`src/rtl/rf_set_multi.sv`:
```
// rf_set_multi: dual-read / single-write register file with a sequential clear engine.
// Reads are registered with a one-cycle latency. AV marks data captured on the previous edge.
// A CLR request zeroes the array one entry per cycle while BUSY is high.
// Optional feature macro: RF_SET_MULTI_BYPASS_EN.
//   Defined:   a same-edge write is forwarded to the read ports (write-first).
//   Undefined: the read ports return the pre-write contents (read-first).
module rf_set_multi #(
    parameter int WIDTH = 8,
    parameter int DEPTH = 8,
    localparam int AW = $clog2(DEPTH)
) (
    input  logic             clk,
    input  logic             reset,
    input  logic [AW-1:0]    RA,
    input  logic [AW-1:0]    RB,
    input  logic             RE,
    input  logic             WE,
    input  logic [AW-1:0]    WR,
    input  logic [WIDTH-1:0] WRD,
    input  logic             CLR,
    output logic [WIDTH-1:0] A,
    output logic [WIDTH-1:0] B,
    output logic             AV,
    output logic             BUSY
);

    typedef enum logic {
        IDLE  = 1'b0,
        CLEAR = 1'b1
    } state_e;

    localparam logic [AW-1:0] LastPtr = AW'(DEPTH - 1);

    state_e           state_q, state_d;
    logic [AW-1:0]    ptr_q, ptr_d;
    logic [WIDTH-1:0] mem_q [DEPTH];
    logic [WIDTH-1:0] mem_d [DEPTH];
    logic [WIDTH-1:0] a_q, a_d;
    logic [WIDTH-1:0] b_q, b_d;
    logic             av_q, av_d;

    logic clrAccept;
    logic wrAccept;
    logic rdAccept;
    logic bypassA;
    logic bypassB;

    // A clear request takes priority over a write or read on the same idle edge.
    // Nothing but the clear itself is accepted while the engine is running.
    assign clrAccept = (state_q == IDLE) && CLR;
    assign wrAccept  = (state_q == IDLE) && !CLR && WE;
    assign rdAccept  = (state_q == IDLE) && !CLR && RE;

`ifdef RF_SET_MULTI_BYPASS_EN
    // Write-first: forward the incoming write data to any port reading the same entry.
    assign bypassA = wrAccept && rdAccept && (WR == RA);
    assign bypassB = wrAccept && rdAccept && (WR == RB);
`else
    // Read-first: ports always see the array contents from before this edge.
    assign bypassA = 1'b0;
    assign bypassB = 1'b0;
`endif

    // State register: FSM and clear pointer.
    always_ff @(posedge clk or negedge reset) begin
        if (!reset) begin
            state_q <= IDLE;
            ptr_q   <= '0;
        end else begin
            state_q <= state_d;
            ptr_q   <= ptr_d;
        end
    end

    // Next-state logic. The clear walks the pointer from 0 up to the last entry.
    // It then returns to IDLE, so the pointer never wraps.
    // A CLR seen during CLEAR is ignored.
    always_comb begin
        state_d = state_q;
        ptr_d   = ptr_q;
        case (state_q)
            IDLE: begin
                if (clrAccept) begin
                    state_d = CLEAR;
                    ptr_d   = '0;
                end
            end
            CLEAR: begin
                if (ptr_q == LastPtr) begin
                    state_d = IDLE;
                    ptr_d   = '0;
                end else begin
                    ptr_d = ptr_q + AW'(1);
                end
            end
            default: begin
                state_d = IDLE;
                ptr_d   = '0;
            end
        endcase
    end

    // FSM outputs: BUSY is high for the whole time the clear engine owns the array.
    always_comb begin
        BUSY = (state_q == CLEAR);
    end

    // Array next state: zero one entry per clear cycle, otherwise take an accepted write.
    always_comb begin
        mem_d = mem_q;
        if (state_q == CLEAR) begin
            mem_d[ptr_q] = '0;
        end else if (wrAccept) begin
            mem_d[WR] = WRD;
        end
    end

    // Read port next state: capture on an accepted read, otherwise hold data and drop AV.
    always_comb begin
        a_d  = a_q;
        b_d  = b_q;
        av_d = 1'b0;
        if (rdAccept) begin
            a_d  = bypassA ? WRD : mem_q[RA];
            b_d  = bypassB ? WRD : mem_q[RB];
            av_d = 1'b1;
        end
    end

    // Datapath registers. Reset zeroes the whole array, so a clear interrupted
    // by reset leaves nothing to resume.
    always_ff @(posedge clk or negedge reset) begin
        if (!reset) begin
            for (int i = 0; i < DEPTH; i++) begin
                mem_q[i] <= '0;
            end
            a_q  <= '0;
            b_q  <= '0;
            av_q <= 1'b0;
        end else begin
            mem_q <= mem_d;
            a_q   <= a_d;
            b_q   <= b_d;
            av_q  <= av_d;
        end
    end

    assign A  = a_q;
    assign B  = b_q;
    assign AV = av_q;

endmodule
```
`config.mk`:
```
export PLATFORM = asap7
export DESIGN_NAME = rf_set_multi
export DESIGN_NICKNAME = d
export VERILOG_FILES = /design/src/rtl/rf_set_multi.sv
export SDC_FILE = /design/constraint.sdc
export NUM_CORES = 1
export LEC_CHECK = 0
export ABC_AREA = 0
export BUFFER_PORTS_ARGS = -buffer_cell BUFx2_ASAP7_75t_R
export CORE_MARGIN = 1.5
export CORE_UTILIZATION = 24
export CORNER = BC
export CTS_BUF_LIST = BUFx8_ASAP7_75t_R
export DETAILED_ROUTE_END_ITERATION = 10
export SLEW_MARGIN = 25
export SYNTH_ARGS = -nofsm -noshare
export SYNTH_HDL_FRONTEND = slang
export SYNTH_SLANG_ARGS = --single-unit
```
`constraint.sdc`:
```
# times in ps, capacitances in fF
create_clock -name clk -period 189 [get_ports clk]
set_clock_uncertainty 20 [all_clocks]
set_input_delay 9.45 -clock clk [delete_from_list [all_inputs] [get_ports clk]]
set_output_delay 9.45 -clock clk [all_outputs]
set_load 3 [all_outputs]
```
== Yosys cells after proc, flatten, opt, wreduce, memory -nomap -nowiden ==
Cells that the tools add are included.

* Bits in registers: 85
* Bits in latches: 0
* Bits in writable memories: 0
* Bits in read-only memories: 0
* Bits of input ports: 22
* Output and inout bits: 18
* Logic and storage cells: 57
* Memories kept: 0

* Add/subtract/negate cells: 1
* $mul: 0
* Div/mod/pow operators: 0
* Magnitude comparators: 6
* Equal/unequal tests: 2
* Shifts and indexed selects: 0
* Mux-type cells: 20
* Bitwise gates (word level): 7
* Reduce and logical (&&, ||, !) cells: 8

{| class="wikitable"
|+ Operators by type and width
! operator !! count
|-
| 2-to-1 mux 64 bit || 2
|-
| AND 64 bit || 1
|-
| bitwise mux 64 bit || 1
|-
| inverter 64 bit || 1
|-
| binary-select mux 8 bit (select 3 bit) || 2
|-
| demux 8 bit (select 3 bit) || 2
|-
| 2-to-1 mux 8 bit || 6
|-
| >= comparator 4 bit, second input constant || 4
|-
| inverter 3 -> 4 bit || 4
|-
| less-than comparator 4 x 1 -> 1 bit, second input constant || 2
|-
| logical AND 1 bit || 6
|-
| 2-to-1 mux 3 bit || 2
|-
| case mux 3 bit (2 select lines) || 1
|-
| adder 3 x 1 -> 3 bit, second input constant || 1
|-
| equality test 3 bit, second input constant || 1
|-
| 2-to-1 mux 1 bit || 3
|-
| != test 2 bit, second input constant || 1
|-
| case mux 1 bit (2 select lines) || 1
|-
| nonzero test 2 bit || 1
|-
| zero test 1 bit || 1
|-
| inverter 1 bit || 1
|}

== Logic depth before layout (Yosys ltp) ==
Gate-level depths: netlist (run 1).

* Depth after elaboration: 8
* Depth in mapped cells: 7
* Mapped depth without buffers: 4

== Least setup slack after synthesis (run 1) ==
Ideal clock, no wire load.

* Path type: register to register
* From: reg state_q (netlist: BUSY)
* To: reg mem_q[38] (netlist name)
* Library setup time: 14.6 ps
* Arrival time: 164.2 ps
* Data required time: 154.4 ps
* Setup slack: -9.8 ps
* Stages on the path, launching flop included: 8
* Buffers on the path: 3
* Period minus slack after synthesis: 198.8 ps
* Cell sequence: DFFASRHQNx1 -> BUFx6f -> NAND2x2 -> OR5x1 -> BUFx6f -> BUFx12f -> OAI21x1 -> OA21x2

* Word-level cells in the longest chain between the ends: 4
* Elaborated cells between the ends (all ways): 5
* Those cells by class: mux: 1; bitwise: 1; reduce/logical: 3

{| class="wikitable"
|+ Ends and longest elaborated chain
! element !! RTL line !! text
|-
| from (decl) || 34 || <nowiki>state_e state_q, state_d;</nowiki>
|-
| from (signal assigned) || 70 || <nowiki>state_q <= state_d;</nowiki>
|-
| inverter 1 bit || n/a ||
|-
| logical AND 1 bit (2 in series) || 51 || <nowiki>assign wrAccept = (state_q == IDLE) && !CLR && WE;</nowiki>
|-
| nonzero test 2 bit (no source line) || n/a ||
|-
| to (signal assigned) || 141 || <nowiki>mem_q <= mem_d;</nowiki>
|-
| to (decl) || 36 || <nowiki>logic [WIDTH-1:0] mem_q [DEPTH];</nowiki>
|}

Several ways; a longest one is shown, not always the timed one.
A chain may end at the register's enable or synchronous reset.

== Worst setup path in the final report (run 1) ==
* From: reg state_q (netlist: BUSY)
* To: reg mem_q[39] (netlist name)

Same word-level chain as after synthesis.

==> results of run 1 <==
## path summary, 6_finish.rpt
path                                           start  slack (ps)  cells after the start                    end
worst max-delay path                  BUSY$_DFF_PN0_          -2                      6  mem_q[39]$_DFFE_PN0P_
worst min-delay path                              RE       -0.06                      5           AV$_DFF_PN0_
worst min register to register  mem_q[1]$_DFFE_PN0P_          27                      1   mem_q[1]$_DFFE_PN0P_
worst max register to register        BUSY$_DFF_PN0_          -2                      6  mem_q[39]$_DFFE_PN0P_
max in group asynchronous                      reset          95                      7       B[0]$_DFFE_PN0P_
min in group asynchronous                      reset           4                      6  mem_q[33]$_DFFE_PN0P_
## cells in the mapped netlist
library cell and count:
BUFx6f 3, OR4x1 5, AND3x1 29, AO21x1 101, OR5x1 4, OAI21x1 25
OR3x1 2, AND2x2 6, OA21x2 24, OAI22x1 1, BUFx3 14, NAND2x1 65
NAND2x2 1, DFFASRHQNx1 85, OA211x2 44, AOI22x1 4, NOR2x1 56, XNOR2x2 1
TIEHIx1 1, INVx2 1, BUFx2 18, INVx1 69, AND4x1 3, BUFx12f 2
OA31x2 16
## per-layer routing
layer  GRT usage  up-vias  wire length (µm)
M7             0        -                 0
M6             0        0                 0
M5       0.01593        0                52
M4      0.008858       35               121
M3        0.1044      267               925
M2        0.1210     3220               761
M1             -     2233                 -
## power by group through the flow
stage	combinational (µW)	clock (µW)	sequential (µW)
2_1_floorplan	1060	0	1050
3_3_place_gp	1330	0	1080
3_5_place_dp	1340	0	1080
4_1_cts	1360	497	1070
5_1_grt	1430	514	1080
6_report	1360	493	1070
## worst min-delay path: stages
cell and delay [ps]:
BUFx2 10, INVx1 6, OR3x2 16, BUFx6f 19, INVx1 7
## registers in the layout, summed over array words and instances, names as in the netlist
name	count
mem_q	64
ptr_q	3
B	8
A	8
AV	1
BUSY	1
## layout make-up
class,instances,area share
tie,85,0.03948
clock buffer,10,0.01858
timing repair buffer,115,0.1078
multi-input combinational,387,0.4152
tap,132,0.04087
inverter,70,0.03267
sequential,85,0.3422
clock inverter,4,0.003251
## logic make-up (layout without fill, tap and decap cells)
group	count (synthesis)	in the layout	synth area share
buffers and inverters	107	199	0.08450
XOR/XNOR	1	1	0.002061
AND/OR/NAND/NOR	171	171	0.1960
flip-flops	85	85	0.4141
other	1	85	0.0005621
AO/OA/AOI/OAI	215	215	0.3028
## repair_timing
item                                   4_1_cts  5_1_grt
hold buffers                                34        1
endpoints found under the hold margin      153        3
pin swaps                                    2        0
setup endpoints to repair                    7       37
gates cloned                                 1        0
setup buffers                                2        2
resized for setup                            1        3
## per-stage QoR
| stage | setup TNS, ps | cell area, µm² | hold slack [ps] | utilization | instances |
|---|---|---|---|---|---|
| floorplan | -82.93 | 81.55 | -27.45 | - | 664 |
| global placement | -0.04563 | 88.94 | 10.29 | 0.2776 | 834 |
| detailed placement | -2.500 | 88.94 | 9.884 | 0.2776 | 834 |
| CTS | -7.663 | 93.79 | 0.7952 | 0.2927 | 885 |
| global route | -71.40 | 94.17 | 0.4597 | 0.2939 | 888 |
| finish | -13.54 | 94.17 | -0.05689 | 0.2939 | 888 |
==> results by group, run 1 <==
STA
  – Worst Setup Slack, final: -2.443 ps
  – # setup viols final: 10
  – Max_slew headroom: 0.6055
  – Final hold slack: -0.05689 ps
  – RSZ-0062 raised after global routing: true
  – Fin crit share: 1.013
  – Worst-Margin Slew: 126.2 ps
  – Max Freq: 5223 MHz
  – Min Tclk post-route: 191.4 ps
  – Fin. Hold Viols: 1
  – Slew Limit Fails: 0

Synthesis
  – Mean Syn Cell Area: 0.1342 µm²
  – Post-synth top area share: 0.4141
  – Sequential share of the synthesized area: 0.4141
  – Synth Instances: 580
  – Synth Warn #: 1
  – Main area contributors after synthesis: DFFASRHQNx1 41%, AO21x1 11%, NAND2x1 7.3%, OA211x2 6.6%, NOR2x1 6.3%
  – Number of synthesized register bits: 85
  – Unique cell type count in the Yosys netlist: 25
  – Cell taking the most area after synthesis: DFFASRHQNx1
  – Mapped Area: 77.81 µm²

Finish
  – Area of the multi-input gates: 39.10 µm²
  – Fin nets: 775
  – Commonest cells after routing, fill and taps aside: 101 x AO21x1, 85 x DFFASRHQNx1, 85 x TIEHIx1, 74 x BUFx2, 69 x INVx1
  – Share of post-route cells with drive strength above 1: 0.2976
  – P&R area growth vs syn: 21.02%
  – Antenna cell count: 0
  – Most common cell after layout, fill and taps aside: AO21x1
  – Filler cell count: 1503
  – Reg area: 32.22 µm²

Pwr
  – Power, Total: 2931 µW
  – Clk pwr share: 0.168
  – Leakage: 0.05045 µW
  – Internal power: 1806 µW
  – Worst vdd ir: 6.015 mV
  – Logic pwr share: 0.466
  – Part of the power in registers: 0.366
  – Power Density: 31120 nW/µm²
  – Sw Pwr: 1125 µW
  – Sw frac: 0.3838

CTS
  – Clock Tree Root: BUFx8
  – H-tree depth: 3
  – CTS tree: done
  – TritonCTS Sinks: 85
  – CTS Buffer Depth: 2
  – Worst-path clk slew: 13 ps
  – Clock Latency Late Sink: 42 ps
  – CTS Buf Count: 9

Drt
  – # DRC: 0
  – 1st-pass router iterations: 4
  – DR WL/cell: 2.096 µm
  – Routed Antenna Nets: 0
  – Via count: 5755
  – Final WL: 1861 µm
  – Vias per std cell: 6.481
  – First DRT Iteration DRCs: 90

Run status
  – Failing checks: negative hold slack, negative setup slack
  – Status: finished, violations left

Floorplan
  – Chip width: 21.01 µm
  – Site Rows: 66
  – Core area: 320.4 µm²
  – I/O pins: 40
  – Die ar.: 441.3 µm²
  – Die span in y: 21.01 µm
  – Starting Density: 0.2428

GRT
  – First-pass GRT wire length: 2769 µm
  – Number of global-route vias before repair: 4947
  – Global Route Usage Sum: 0.05148
  – GRT Residual Overflow: 0
  – Largest net degree at the start of global routing: 59

Run
  – Total of max-cap violations: 0

Worst setup path
  – WP data arrival: 201 ps
  – Critical path class: reg2reg
  – Startpoint types: flip-flop
  – Top delay family on crit path: flip-flops
  – Crit-path max cell delay: 48 ps
  – Slowest CP cell: DFFASRHQNx1
  – CP endpoint kind: flip-flop
  – CP cell instances: BUFx6f, NAND2x2, OR5x1, BUFx3, OAI21x1, OA21x2
  – Worst Path Required: 198 ps
  – CP max FO: 8
  – CP Buf/Inv Count: 2

Placed design
  – Port Buf Inserts: 39
  – Global placement routability congestion: 0.5438
  – Worst slack, placed: -0.9198 ps
  – Hpwl dp: 1444 µm

Hold path
  – Worst hold-check path type: in2reg
No activity file was read; power rests on OpenSTA's default activity.
==> inputs of run 2 (changes only) <==
==> constraint.sdc (replaced) <==
# times in ps, capacitances in fF
create_clock -name clk -period 170 [get_ports clk]
set_clock_uncertainty 20 [all_clocks]
set_input_delay 8.5 -clock clk [delete_from_list [all_inputs] [get_ports clk]]
set_output_delay 8.5 -clock clk [all_outputs]
set_load 3 [all_outputs]
==> results by group, run 2 (same netlist as run 1, synthesis figures left out) <==
Finish
  – Largest register FFs: 64
  – P&R area growth vs syn: 25.26%
  – Commonest cells after routing, fill and taps aside: 101 x AO21x1, 85 x DFFASRHQNx1, 85 x TIEHIx1, 74 x BUFx2, 70 x INVx1
  – Fin nets: 790
  – Most common cell after layout, fill and taps aside: AO21x1
  – Antenna cell count: 0
  – Top reg by flops: mem_q
  – Fin util: 0.3042
  – Share of post-route cells with drive strength above 1: 0.3415

Worst setup path
  – WP data arrival: 200 ps
  – Crit-path max cell delay: 48 ps
  – CP endpoint kind: flip-flop
  – CP cell instances: BUFx6f, NAND2x2, OR5x1, BUFx6f, OAI21x1, OA21x2
  – Top delay family on crit path: flip-flops
  – Worst Path Required: 179 ps
  – CP most frequent cell: BUFx6f
  – CP endpoint: mem_q[38]$_DFFE_PN0P_
  – R2r endpoint: mem_q[38]$_DFFE_PN0P_
  – Reg2reg start: BUSY$_DFF_PN0_
  – CP Launch Point: BUSY$_DFF_PN0_
  – R2r worst-path depth: 6
  – Startpoint types: flip-flop
  – Critical path class: reg2reg
  – CP max FO: 14
  – Reg-to-reg slack, setup: -21 ps
  – Number of cells on the critical path: 6
  – Slowest CP cell: DFFASRHQNx1
  – CP Buf/Inv Count: 2

GRT
  – GRT Residual Overflow: 0
  – Number of global-route vias before repair: 5143
  – Global Route Usage Sum: 0.05237
  – First-pass GRT wire length: 2882 µm
  – Largest net degree at the start of global routing: 59

CTS
  – CTS tree: done
  – Worst-path clk slew: 13 ps
  – CTS Buf Count: 9
  – Clock Tree Root: BUFx8
  – CTS Buffer Depth: 2
  – TritonCTS Sinks: 85
  – Clock Latency Late Sink: 42 ps
  – H-tree depth: 3

Floorplan
  – Starting Density: 0.2428
  – Chip width: 21.01 µm
  – I/O pins: 40
  – Die span in y: 21.01 µm
  – Site Rows: 66
  – Die ar.: 441.3 µm²
  – Core area: 320.4 µm²

Run
  – Total of max-cap violations: 0

Pwr
  – Worst vdd ir: 7.406 mV
  – Leakage: 0.05450 µW
  – Power Density: 35040 nW/µm²

STA
  – Worst-Margin Slew: 92.77 ps
  – Fin. Hold Viols: 0
  – Worst Setup Slack, final: -21.01 ps
  – Max_slew headroom: 0.7101
  – Min Tclk post-route: 191.0 ps
  – # setup viols final: 81
  – RSZ-0062 raised after global routing: true
  – Max Freq: 5235 MHz
  – Slew Limit Fails: 0
  – Fin crit share: 1.124

Placed design
  – Port Buf Inserts: 39
  – Global placement routability congestion: 0.5320
  – Hpwl dp: 1460 µm
  – Worst slack, placed: -18.80 ps

Drt
  – Final WL: 1894 µm
  – DR WL/cell: 2.093 µm
  – Via count: 5950
  – # DRC: 0
  – First DRT Iteration DRCs: 128
  – Vias per std cell: 6.575
  – Routed Antenna Nets: 0
  – 1st-pass router iterations: 3

Run status
  – Status: finished, violations left
  – Failing checks: negative setup slack

Hold path
  – Worst hold-check path type: in2reg
run 2: worst register-to-register path: cells and delay by family, from the launching register on:
family / cells / stage delay (ps)
DFF: 1 / 48
and+or+nand+nor: 2 / 42
buffers and inverters: 2 / 37
AOI/OAI and AO/OA: 2 / 31
run 2: what timing repair did:
item	in CTS	in global routing
hold buffers	36	0
gates resized for setup	25	11
hold endpoints to repair	152	0
setup buffers	5	1
endpoints found under the setup margin	80	83
cloned	2	0
pin swaps	6	2
run 2: layer usage:
layer	up-vias	global-route usage	wire (µm)
M4	23	0.01515	167
M6	0	0	0
M1	2266	-	-
M7	-	0	0
M2	3348	0.1360	832
M5	0	0.008929	26
M3	313	0.09605	867
run 2: layout make-up:
| cell class | count | area (µm²) |
|---|---|---|
| timing repair buffer | 129 | 11.90 |
| inverter | 70 | 3.091 |
| fill | 1507 | 223.0 |
| sequential | 85 | 32.22 |
| clock buffer | 9 | 1.575 |
| clock inverter | 7 | 0.5103 |
| multi-input combinational | 388 | 40.61 |
| tie | 85 | 3.718 |
| tap | 132 | 3.849 |
run 2: where the power goes:
part / switching, µW / internal (µW) / total [µW]
Clock: 282 / 260 / 542
Combinational: 791 / 856 / 1650
Sequential: 268 / 958 / 1230
Total: 1340 / 2070 / 3420
run 2: worst min path at each step:
stage	from	depth (start not counted)	slack [ps]	end
after floorplan	reset	0	-28	AV$_DFF_PN0_
after global placement	reset	1	-6	ptr_q[1]$_DFFE_PN0P_
after detailed placement	reset	1	-6	ptr_q[0]$_DFFE_PN0P_
after CTS	WR[0]	5	1	mem_q[14]$_DFFE_PN0P_
after global routing	RA[2]	4	3	A[2]$_DFFE_PN0P_
final	WRD[4]	6	2	mem_q[4]$_DFFE_PN0P_
run 2: stage by stage:
stage / cells / setup TNS (ps) / power, µW / hold slack [ps] / cell area (µm²)
after detailed placement: 845 / -796.1 / 2747 / -6.127 / 90.26
after floorplan: 664 / -843.9 / 2351 / -28.40 / 81.62
final: 905 / -1120 / 3416 / 1.939 / 97.47
after global placement: 845 / -744.0 / 2734 / -6.030 / 90.26
after CTS: 904 / -977.4 / 3397 / 1.160 / 96.78
after global routing: 905 / -1396 / 3535 / 2.587 / 97.47
